<file path="config.mk">
export PLATFORM = ihp-sg13g2
export DESIGN_NAME = srambank_initiator
export DESIGN_NICKNAME = d
export VERILOG_FILES = /design/src/rtl/srambank_pkg.sv /design/src/rtl/srambank_rsp_fifo.sv /design/src/rtl/srambank_initiator.sv
export SDC_FILE = /design/constraint.sdc
export NUM_CORES = 1
export LEC_CHECK = 0
export ABC_AREA = 1
export BUFFER_PORTS_ARGS = -buffer_cell sg13g2_buf_2
export CAP_MARGIN = 0
export CORE_UTILIZATION = 57
export DETAILED_ROUTE_END_ITERATION = 7
export PLACE_DENSITY = 0.92
export SYNTH_ARGS = -nofsm -noshare
export SYNTH_HDL_FRONTEND = slang
export SYNTH_SLANG_ARGS = --single-unit
</file>
<file path="constraint.sdc">
create_clock -name clk -period 1.4 [get_ports clk]
set_input_delay 0.35 -clock clk [delete_from_list [all_inputs] [get_ports clk]]
set_output_delay 0.35 -clock clk [all_outputs]
set_load 0.02 [all_outputs]
</file>
<file path="src/rtl/srambank_pkg.sv">
// rtl/srambank_pkg.sv - shared widths and response record for the SRAM bank initiator
package srambank_pkg;

    localparam int SRAM_ADDR_W = 9;
    localparam int SRAM_DATA_W = 36;
    localparam int SRAM_WORDS  = 512;

    typedef struct packed {
        logic [8:0]  addr;
        logic [35:0] data;
    } srambank_rsp_t;

    localparam int RSP_W = $bits(srambank_rsp_t);

endpackage

</file>
<file path="src/rtl/srambank_rsp_fifo.sv">
// rtl/srambank_rsp_fifo.sv - synchronous response FIFO with occupancy count for credit logic
module srambank_rsp_fifo
    import srambank_pkg::*;
#(
    parameter int  DEPTH = 4,
    localparam int PTR_W = (DEPTH > 1) ? $clog2(DEPTH) : 1,
    localparam int CNT_W = $clog2(DEPTH + 1)
) (
    input  logic             clk,
    input  logic             reset,
    input  logic             push,
    input  logic [RSP_W-1:0] push_data,
    input  logic             pop,
    output logic [RSP_W-1:0] head,
    output logic [CNT_W-1:0] count
);

    srambank_rsp_t        mem [DEPTH];
    logic [PTR_W-1:0]     wr_ptr;
    logic [PTR_W-1:0]     rd_ptr;

    function automatic logic [PTR_W-1:0] ptr_next(input logic [PTR_W-1:0] p);
        return (p == PTR_W'(DEPTH - 1)) ? '0 : p + 1'b1;
    endfunction

    // Storage is cleared on reset so the head reads as zero until the first push
    always_ff @(posedge clk) begin
        if (reset) begin
            wr_ptr <= '0;
            rd_ptr <= '0;
            count  <= '0;
            for (int i = 0; i < DEPTH; i++) begin
                mem[i] <= '0;
            end
        end else begin
            if (push) begin
                mem[wr_ptr] <= push_data;
                wr_ptr      <= ptr_next(wr_ptr);
            end
            if (pop) begin
                rd_ptr <= ptr_next(rd_ptr);
            end
            case ({push, pop})
                2'b10:   count <= count + 1'b1;
                2'b01:   count <= count - 1'b1;
                default: count <= count;
            endcase
        end
    end

    assign head = mem[rd_ptr];

endmodule

</file>
<file path="src/rtl/srambank_initiator.sv">
// rtl/srambank_initiator.sv - registers client requests onto one 512x36 SRAM bank and returns read data
module srambank_initiator
    import srambank_pkg::*;
#(
    parameter int RSP_DEPTH = 4
) (
    input  logic                   clk,
    input  logic                   reset,
    input  logic                   req_valid,
    output logic                   req_ready,
    input  logic                   req_write,
    input  logic [SRAM_ADDR_W-1:0] req_addr,
    input  logic [SRAM_DATA_W-1:0] req_wdata,
    output logic                   rsp_valid,
    input  logic                   rsp_ready,
    output logic [SRAM_DATA_W-1:0] rsp_rdata,
    output logic [SRAM_ADDR_W-1:0] rsp_addr,
    output logic [SRAM_ADDR_W-1:0] ADDRESS,
    output logic [SRAM_DATA_W-1:0] wd,
    output logic                   banksel,
    output logic                   read,
    output logic                   write,
    input  logic [SRAM_DATA_W-1:0] dataout
);

    localparam int CNT_W = $clog2(RSP_DEPTH + 1);

    logic                   accept;
    logic                   rd_pend;
    logic [SRAM_ADDR_W-1:0] tag;
    logic [1:0]             inflight;
    logic [CNT_W-1:0]       fifo_count;
    logic [RSP_W-1:0]       fifo_head;
    srambank_rsp_t          push_rsp;
    srambank_rsp_t          head_rsp;

    // Every read holds a FIFO slot from accept until pop, so the bank can never overrun it
    assign inflight  = {1'b0, read} + {1'b0, rd_pend};
    assign req_ready = !reset && ((int'(fifo_count) + int'(inflight)) < RSP_DEPTH);
    assign accept    = req_valid && req_ready;

    always_ff @(posedge clk) begin
        if (reset) begin
            ADDRESS <= '0;
            wd      <= '0;
            banksel <= 1'b0;
            read    <= 1'b0;
            write   <= 1'b0;
            rd_pend <= 1'b0;
            tag     <= '0;
        end else begin
            banksel <= accept;
            read    <= accept && !req_write;
            write   <= accept && req_write;
            if (accept) begin
                ADDRESS <= req_addr;
                wd      <= req_wdata;
            end
            rd_pend <= read;
            if (read) begin
                tag <= ADDRESS;
            end
        end
    end

    assign push_rsp = '{addr: tag, data: dataout};

    srambank_rsp_fifo #(
        .DEPTH(RSP_DEPTH)
    ) u_rsp_fifo (
        .clk      (clk),
        .reset    (reset),
        .push     (rd_pend),
        .push_data(push_rsp),
        .pop      (rsp_valid && rsp_ready),
        .head     (fifo_head),
        .count    (fifo_count)
    );

    assign head_rsp  = fifo_head;
    assign rsp_valid = (fifo_count != '0);
    assign rsp_rdata = head_rsp.data;
    assign rsp_addr  = head_rsp.addr;

endmodule

</file>
# Word-level counts from Yosys, hierarchy flattened
# Memory sizes are Yosys's and may differ from the RTL's. A register that Yosys moved wholly into a read port is not among the register bits.
# Index checks and enable logic that the tools add are counted.
# totals
regBits	65
mem_bits_rw	180
wordCells	45
mem_count	1
# mem_list
memory	words	width	read_ports	rd_ports_with_merged_regs	wr	line	source
u_rsp_fifo.mem	4	45	1	1	4	srambank_rsp_fifo.sv:18	srambank_rsp_t mem [DEPTH];
# classes
add_sub_neg	6
order_cmp	1
n_eq_ne	4
n_mux	13
reduce_logical	10
# ops
operator	count
2-to-1 mux 45 bit	1
OR reduction 45 bit	1
2-to-1 mux 2 bit	5
equality test 2 bit, second input constant	3
2-to-1 mux 1 bit	6
one-hot mux 3 bit (2 select lines)	1
logical AND 1 bit	5
adder 2 x 1 -> 2 bit, second input constant	2
adder 3 x 2 -> 4 bit	1
less-than comparator 4 x 3 -> 1 bit, second input constant	1
adder 3 x 1 -> 3 bit, second input constant	1
nonzero test 3 bit	1
subtractor 3 x 1 -> 3 bit, second input constant	1
adder 1 x 1 -> 2 bit	1
equality test 2 x 1 -> 1 bit, second input constant	1
zero test 1 bit	2
nonzero test 2 bit	1

# Depth between registers and ports, before layout
# Gate-level depths: netlist (run 1).
# depth
word_depth	6
mapped_depth	11
ltp_nobuf	7

# Hierarchy
# A second synthesis (run 1) with hierarchy kept.
# unflattened
hier_cells	1431
area_unflattened_um2	22197.5
# modules_own_cells
module	instances	cells_per_inst	area_per_inst_um2
srambank_rsp_fifo	1	1076	16629.1
srambank_initiator	1	355	5568.4

# Least setup slack after synthesis (run 1)
# No wires, ideal clock.
# synth_timing
kind	reg2out
start	register with a tool-made name
end	output port rsp_addr[0]
arrival_ns	0.761
required_time_ns	1.050
path_slack_ns	0.289
path_stages_with_launch	6
path_buffers	2
path_cell_list	dfrbpq_1 -> buf_2 -> inv_1 -> buf_1 -> a21oi_1 -> a22oi_1
# synth_lines
element	line	source
to (decl)	srambank_initiator.sv:17	output logic [SRAM_ADDR_W-1:0] rsp_addr,

==> flow_metrics.tcl, run 1 <==
set metrics [dict create \
    status "finished with violations" \
    violations "setup timing" \
    fin_ws_ps -114 \
    worstSetupStartpointType "flip-flop" \
    ys_ff_latch 247 \
    grt_usage_pct 12.1 \
    antennaDiodeCount 0 \
    rows 50 \
    area_delta_synth_final_pct 31.3 \
    gp_congestion 0.567 \
    fmax_mhz 661 \
    nets 1856 \
    clk_latency_ps 300 \
    final_common_cell "nand2_1" \
    r2r_start "rd_pend$_SDFF_PP0_" \
    dr_total_vias 10400 \
    cts_tree "built" \
    synthMuxAreaShare_pct 3.88 \
    wirelength_um 49400 \
    cts_root_buf "buf_8" \
    ys_top_cells_by_area "dfrbpq_1, nand2_1, o21ai_1" \
    num_tap_cells 0 \
    placedCellCount 1711 \
    rsz0062_at_grt "true" \
    p_leak_nw 779 \
    power_density_nw_per_um2 653 \
    fin_crit_sh_pct 108 \
    finalSetupViolations 43 \
    end_kind "output pin" \
    finalCriticalPeriod_ps 1510 \
    finalPower_mw 18.0 \
    die_h_um 227 \
    synth_area_um2 21000 \
    drtIter0Drc 847 \
    slew_violations 0 \
    drive_above_1_share_pct 23.7 \
    drv_fanout 0 \
    preCtsSetupSlack_ps -29.5 \
    min-delay-start "req_write" \
    maxCapViolations 0 \
    grt_max_degree 9 \
    wl_per_cell_um 27.9 \
    postCtsHoldBufs 0 \
    critical_path_arrival_ps 1160 \
    ir_worst_vdd_v 0.0111 \
    synth_warnings 1 \
    worstSetupPathType "reg2out" \
    hold_viol 0 \
    tns_ps -2130 \
    synthXorXnorAreaFrac_pct 0.0691 \
    relSlewSlack_pct 88.8 \
    ys_types 28 \
    drc 0 \
    layout_common_cells "nand2_1, tiehi, dfrbpq_1, buf_2, o21ai_1" \
    final_antenna_net_count 0 \
    yosysTopAreaCell "dfrbpq_1" \
    ys_seq_area_share_pct 57.6 \
    port_buffers 180 \
    die_width_um 227 \
    core_area_um2 36200 \
    min_to "read$_SDFF_PP0_" \
    hold_depth 2 \
    grt_pass1_wl_um 72900 \
    cts.sinks 247 \
    antenna_found_initial 0 \
    cts_buffers 40 \
    dieArea_um2 51500 \
    r2r_cells 8 \
    r2r_slack_ps 30 \
    initial_core_util_pct 58.1 \
    synth_cells 1228 \
    via_per_inst 5.88 \
    finish.instance_area_um2 27600 \
    placed_cell_area_um2 24600 \
    hp-class "in2reg" \
    cp.required_ps 1050 \
    synthSimpleGateAreaFrac_pct 16.7 \
    synth_compound_area_share_pct 13.3 \
    clk_pin_slew_ps 20 \
    ios 181 \
    cts.htree.levels 3 \
    instances_no_fill 1770 \
    reg2reg_to "u_rsp_fifo.mem[1][42]$_SDFFCE_PN0P_" \
    cts_buffer_depth 3 \
    grt_pass1_vias 10300 \
    grt.overflow.total 0 \
    crit_fanout 4 \
    worst_pin_slew_ps 281 \
    synth_comb_area_leader "simple AND/OR/NAND/NOR gates" \
    dp_hpwl_um 33700 \
    yosys.area.top_type_share_pct 57.6 \
    avgSynthCellArea_um2 17.1 \
    drt-pass1-iter-count 5 \
    clock-skew-final_ps 9.92 \
]
[final cells by class]
| cell class | count | area [um2] |
|---|---|---|
| tie cells | 247 | 1790 |
| clock buffers | 41 | 1660 |
| clock inverters | 1 | 5.44 |
| repair buffers | 340 | 3970 |
| inverters | 106 | 624 |
| multi-input cells | 788 | 7440 |
| fillers | 1355 | 8600 |
| flip-flops and latches | 247 | 12100 |
[registers in the layout (all words and copies together) (netlist names), named ones only]
name,cells
ADDRESS,9
banksel,1
rd_pend,1
read,1
tag,9
u_rsp_fifo.count,3
u_rsp_fifo.mem,180
u_rsp_fifo.rd_ptr,2
u_rsp_fifo.wr_ptr,2
wd,36
write,1
[logic make-up after synthesis]
group           Yosys count
buf+inv                 192
flops                   247
mux                      45
simple gates            443
compound gates          299
xor+xnor                  1
other cells               1
[worst max-delay path by stage]
stage / to / depth (start not counted)
after floorplan: rsp_addr[0] / 5
after global placement: rsp_rdata[8] / 6
after detailed placement: rsp_addr[1] / 6
after CTS: rsp_rdata[8] / 5
after global routing: rsp_rdata[8] / 6
final: rsp_rdata[2] / 5
[critical path, stage by stage, from the launching register on]
cell and delay, ps:
dfrbpq_2 210, buf_8 100, buf_1 120, a21oi_1 100, a22oi_1 180, buf_2 150
[through the flow]
step / hold WS, ps / utilization (%)
CTS: 175 / 75.2
detailed placement: 281 / 67.8
finish: 193 / 76.2
floorplan: 268 / -
global placement: 276 / 67.8
global route: 172 / 76.2
[power breakdown]
part | switching [mW] | total, mW | internal, mW
clock network | 2.06 | 5.85 | 3.79
registers | 0.0966 | 9.92 | 9.82
logic | 1.26 | 2.26 | 1.00
total | 3.42 | 18.0 | 14.6
[metal layers]
layer   vias to the layer above  wire length [um]  GRT usage (%)
Metal1                     5074                 -              -
Metal2                     4770             25500           31.1
Metal3                      558             20000           17.7
Metal4                        4              3870           1.03
Metal5                        -                 5              0
[Yosys cell counts, drive strengths merged]
cell type,n
nor3,5
dfrbpq,247
nand2b,2
buf,86
and3,1
and2,1
o21ai,147
inv,106
a22oi,45
nor2,55
xnor2,1
nand4,1
mux2,45
tiehi,1
nand2,327
nand3,49
a21oi,107
nor2b,2
[what timing repair did]
| action | CTS | global route |
|---|---|---|
| setup buffers | 9 | 9 |
| hold endpoints to repair | 0 | 0 |
| endpoints found under the setup margin | 45 | 69 |
| gates cloned | 0 | 0 |
| pin swaps | 29 | 28 |
| gates resized for setup | 139 | 44 |
No activity file was read; power rests on OpenSTA's default activity.
==> inputs of run 2 (changes only) <==
--- a/config.mk
+++ b/config.mk
@@ -11,6 +11,7 @@
 export CORE_UTILIZATION = 57
 export DETAILED_ROUTE_END_ITERATION = 7
 export PLACE_DENSITY = 0.92
+export REMOVE_ABC_BUFFERS = 1
 export SYNTH_ARGS = -nofsm -noshare
 export SYNTH_HDL_FRONTEND = slang
 export SYNTH_SLANG_ARGS = --single-unit
==> flow_metrics.tcl, run 2 (synthesis gave the netlist of run 1 again) <==
set metrics [dict create \
    finalSetupViolations 33 \
    finalPower_mw 18.1 \
    via_per_inst 5.78 \
    p_int_mw 14.7 \
    nets 1849 \
    die_h_um 227 \
    drc 0 \
    rsz0062_at_grt "true" \
    wl_per_cell_um 27.0 \
    cts.htree.levels 3 \
    grt_pass1_wl_um 71800 \
    dp_hpwl_um 33000 \
    num_tap_cells 0 \
    ir_worst_vdd_v 0.00761 \
    fin_ws_ps -57.6 \
    worstSetupStartpointType "flip-flop" \
    worstPathCellList "buf_8 > buf_16 > buf_8 > a21oi_2 > a22oi_1 > buf_2" \
    dr_total_vias 10200 \
    grt_pass1_vias 10300 \
    cts_buffer_depth 3 \
    p_switching_mw 3.38 \
    seq_power_share_pct 54.9 \
    crit_fanout 8 \
    critPathCapture "rsp_rdata[27]" \
    final_common_cell "nand2_1" \
    cp.required_ps 1050 \
    relSlewSlack_pct 90.8 \
    final_util_pct 76.1 \
    clkPwrFrac_pct 32.1 \
    maxCapViolations 0 \
    regMostFlops "u_rsp_fifo.mem" \
    rows 50 \
    antennaDiodeCount 0 \
    initial_core_util_pct 58.1 \
    p_leak_nw 792 \
    clk_pin_slew_ps 30 \
    grt.overflow.total 0 \
    tns_ps -840 \
    port_buffers 180 \
    core_area_um2 36200 \
    reg2reg_to "u_rsp_fifo.mem[2][40]$_SDFFCE_PN0P_" \
    antenna_found_initial 0 \
    worst_pin_slew_ps 230 \
    clk_latency_ps 290 \
    dieArea_um2 51500 \
    grt_max_degree 9 \
    top_regs "u_rsp_fifo.mem: 180 flops, wd: 36 flops" \
    r2r_cells 10 \
    worstSetupPathType "reg2out" \
    gp_congestion 0.593 \
    layout_common_cells "nand2_1, tiehi, dfrbpq_1, buf_2, o21ai_1" \
    largest_register_ffs 180 \
    cts_buffers 40 \
    comb_power_share_pct 13.0 \
    whs_ps 183 \
    fmax_mhz 686 \
    cts_root_buf "buf_8" \
    area_delta_synth_final_pct 31.1 \
    clock-skew-final_ps 5.16 \
    cts_tree "built" \
    r2r_slack_ps 160 \
    hp-class "in2reg" \
    grt_usage_pct 11.8 \
    status "finished with violations" \
    final_antenna_net_count 0 \
    r2r_start "rd_pend$_SDFF_PP0_" \
    postCtsHoldBufs 0 \
    critical_path_arrival_ps 1110 \
    end_kind "output pin" \
    drtIter0Drc 708 \
    ios 181 \
    violations "setup timing" \
    switching_share_pct 18.7 \
    hold_depth 2 \
    fin_crit_sh_pct 104 \
    slew_violations 0 \
    wirelength_um 47500 \
    finalCriticalPeriod_ps 1460 \
    die_width_um 227 \
    drive_above_1_share_pct 24.4 \
    nFillCells 1275 \
    drv_fanout 0 \
    cts.sinks 247 \
    power_density_nw_per_um2 656 \
    cpPeakStageDelay_ps 240 \
    cpMostUsedCell "buf_8" \
    drt-pass1-iter-count 5 \
    slowest_stage "dfrbpq_2" \
    hold_viol 0 \
]
## run 2: cell count changes in the layout (fill, tap and decap cells not counted), moves of 3 or more
cell | before | now
a21oi_1 | 56 | 66
nand2_2 | 49 | 67
nand2_1 | 278 | 260
buf_8 | 42 | 48
a21oi_2 | 51 | 41
buf_16 | 45 | 42
buf_4 | 14 | 17
buf_1 | 77 | 65
## run 2: layout make-up
| cell class | instances | area [um2] | share of cell area [%] |
|---|---|---|---|
| tie | 247 | 1790 | 6.51 |
| clock inverter | 1 | 5.44 | 0.0198 |
| inverter | 106 | 615 | 2.23 |
| sequential | 247 | 12100 | 43.9 |
| multi-input combinational | 788 | 7440 | 27.0 |
| timing repair buffer | 333 | 3920 | 14.2 |
| clock buffer | 41 | 1660 | 6.04 |
## run 2: worst min path at each step
stage / from / endpoint / slack [ps]
final: req_write / read$_SDFF_PP0_ / 180
after global routing: req_write / read$_SDFF_PP0_ / 160
after CTS: req_write / read$_SDFF_PP0_ / 170
after detailed placement: u_rsp_fifo.mem[0][28]$_SDFFCE_PN0P_ / u_rsp_fifo.mem[0][28]$_SDFFCE_PN0P_ / 280
after global placement: u_rsp_fifo.mem[0][24]$_SDFFCE_PN0P_ / u_rsp_fifo.mem[0][24]$_SDFFCE_PN0P_ / 280
after floorplan: u_rsp_fifo.mem[0][0]$_SDFFCE_PN0P_ / u_rsp_fifo.mem[0][0]$_SDFFCE_PN0P_ / 270
## run 2: routing by layer
| layer | wire length [um] | part of all wire [%] | global-route usage, % |
|---|---|---|---|
| Metal3 | 19800 | 42 | 17.9 |
| Metal5 | 39 | 0.082 | 0 |
| Metal2 | 24500 | 52 | 30.3 |
| Metal4 | 3180 | 6.7 | 0.484 |
## run 2: repair_timing
| item | 4_1_cts | 5_1_grt |
|---|---|---|
| setup endpoints to repair | 46 | 49 |
| pin swaps | 22 | 37 |
| setup buffers | 6 | 0 |
| resized for setup | 114 | 67 |
## run 2: worst max-delay path: cells and delay by family, from the launching register on
| kind | cells | cell delay [ps] |
|---|---|---|
| AO/OA/AOI/OAI | 2 | 170 |
| flip-flops | 1 | 240 |
| buffers and inverters | 4 | 400 |
## run 2: stage by stage
step	setup WS (ps)	area, um2	std cells
finish	-57.6	27600	1763
detailed placement	-34.0	24700	1716
floorplan	-1340	21600	1388
global route	-142	27600	1763
global placement	94.7	24700	1713
CTS	-57.7	27100	1764
## run 2: power by group through the flow
stage	logic, mW	registers, mW	clock network (mW)
6_report	2.35	9.92	5.81
4_1_cts	2.07	9.92	5.83
2_1_floorplan	0.697	10.1	0
3_5_place_dp	1.61	9.98	0
3_3_place_gp	1.56	9.97	0
5_1_grt	2.50	9.93	6.09
==> inputs of run 3 (changes only) <==
--- a/config.mk
+++ b/config.mk
@@ -8,9 +8,10 @@
 export ABC_AREA = 1
 export BUFFER_PORTS_ARGS = -buffer_cell sg13g2_buf_2
 export CAP_MARGIN = 0
-export CORE_UTILIZATION = 57
+export CORE_UTILIZATION = 58
+export CTS_BUF_LIST = sg13g2_buf_8
 export DETAILED_ROUTE_END_ITERATION = 7
-export PLACE_DENSITY = 0.92
+export PLACE_DENSITY = 0.93
 export REMOVE_ABC_BUFFERS = 1
 export SYNTH_ARGS = -nofsm -noshare
 export SYNTH_HDL_FRONTEND = slang
==> flow_metrics.tcl, run 3 (synthesis gave the netlist of run 1 again) <==
set metrics [dict create \
    regMostFlops "u_rsp_fifo.mem" \
    drive_above_1_share_pct 25.9 \
    power_density_nw_per_um2 605 \
    cts_buffer_depth 3 \
    layout_common_cells "nand2_1, tiehi, dfrbpq_1, buf_2, o21ai_1" \
    fin_crit_sh_pct 110 \
    r2r_slack_ps 130 \
    dr_total_vias 10600 \
    regArea_um2 12100 \
    finish.instance_area_um2 27300 \
    antennaDiodeCount 0 \
    hp-class "in2reg" \
    gp_congestion 0.594 \
    drt-pass1-iter-count 5 \
    crit_fanout 8 \
    rsz0062_at_grt "true" \
    placed_cell_area_um2 24700 \
    nFillCells 1274 \
    dp_hpwl_um 33800 \
    cts.htree.levels 3 \
    core_area_um2 35200 \
    drc 0 \
    fmax_mhz 648 \
    final_common_cell "nand2_1" \
    finalSetupViolations 44 \
    end_kind "output pin" \
    multi_input_area_um2 7550 \
    largest_register_ffs 180 \
    nets 1862 \
    drtIter0Drc 919 \
    clk_pin_slew_ps 30 \
    drv_fanout 0 \
    ios 181 \
    cp.required_ps 1050 \
    maxCapViolations 0 \
    initial_core_util_pct 59.7 \
    ir_worst_vdd_v 0.00777 \
    tns_ps -3320 \
    fin_ws_ps -144 \
    relSlewSlack_pct 90.6 \
    area_delta_synth_final_pct 29.9 \
    num_tap_cells 0 \
    grt_pass1_vias 10300 \
    slew_violations 0 \
    cts_tree "built" \
    finalCriticalPeriod_ps 1540 \
    clock-skew-final_ps 12.2 \
    top_regs "u_rsp_fifo.mem: 180 flops, wd: 36 flops" \
    final_antenna_net_count 0 \
    p_leak_nw 723 \
    dieArea_um2 50800 \
    die_width_um 225 \
    wl_per_cell_um 28.4 \
    rows 49 \
    cts_root_buf "buf_8" \
    grt_usage_pct 12.1 \
    grt_pass1_wl_um 72400 \
    grt_max_degree 9 \
    worstSetupStartpointType "flip-flop" \
    antenna_found_initial 0 \
    cts_buffers 40 \
    cts.sinks 247 \
    hold_viol 0 \
    port_buffers 180 \
    critical_path_arrival_ps 1190 \
    worst_pin_slew_ps 235 \
    postCtsHoldBufs 0 \
    clk_latency_ps 290 \
    via_per_inst 5.97 \
    grt.overflow.total 0 \
    die_h_um 225 \
    wirelength_um 50500 \
    status "finished with violations" \
    worstSetupPathType "reg2out" \
    violations "setup timing" \
]
-- run 3: final cells by class --
| type | count | area share, % |
|---|---|---|
| multi-input combinational | 788 | 27.6 |
| clock buffer | 41 | 3.54 |
| timing repair buffer | 346 | 15.6 |
| inverter | 106 | 2.28 |
| tie | 247 | 6.57 |
| sequential | 247 | 44.3 |
| clock inverter | 1 | 0.0199 |
-- run 3: per-layer routing --
metal | routed length (um) | vias to the layer above | GRT usage (%)
Metal1 | - | 5083 | -
Metal2 | 25100 | 4875 | 30.6
Metal3 | 20800 | 644 | 18.3
Metal4 | 4420 | 6 | 0.713
Metal5 | 89 | - | 0
-- run 3: worst paths after layout --
path                                                           end               start  cells past startpoint
worst max-delay path                                 rsp_rdata[35]           flip-flop                      6
worst max register to register  u_rsp_fifo.mem[0][2]$_SDFFCE_PN0P_  rd_pend$_SDFF_PP0_                      8
worst min register to register                  wd[2]$_SDFFE_PP0P_  wd[2]$_SDFFE_PP0P_                      2
worst min-delay path                               read$_SDFF_PP0_           req_write                      2
-- run 3: per-stage QoR --
| step | worst slack, ps | instances | utilization [%] | total power [mW] | hold WS (ps) |
|---|---|---|---|---|---|
| after floorplan | -1340 | 1388 | - | 10.8 | 268 |
| after global placement | -26.8 | 1718 | 70.0 | 11.6 | 277 |
| after detailed placement | -16.8 | 1720 | 70.0 | 11.6 | 281 |
| after CTS | -118 | 1773 | 75.6 | 16.1 | 173 |
| after global routing | -224 | 1776 | 77.6 | 16.9 | 166 |
| final | -144 | 1776 | 77.6 | 16.5 | 194 |
-- run 3: timing repair --
item | in CTS | in global routing
hold endpoints to repair | 0 | 0
resized for setup | 131 | 93
pin swaps | 28 | 36
setup buffers | 11 | 4
setup endpoints to repair | 45 | 53
-- run 3: where the power goes --
part / total [mW] / internal [mW] / switching (mW)
logic: 2.69 / 1.34 / 1.36
registers: 9.91 / 9.80 / 0.110
clock network: 3.91 / 2.16 / 1.75
-- run 3: critical path, cell delays in order (launching register included) --
cell and delay [ps]:
dfrbpq_2 270, buf_8 130, buf_16 90, buf_8 80
a21oi_2 70, a22oi_1 140, buf_2 140
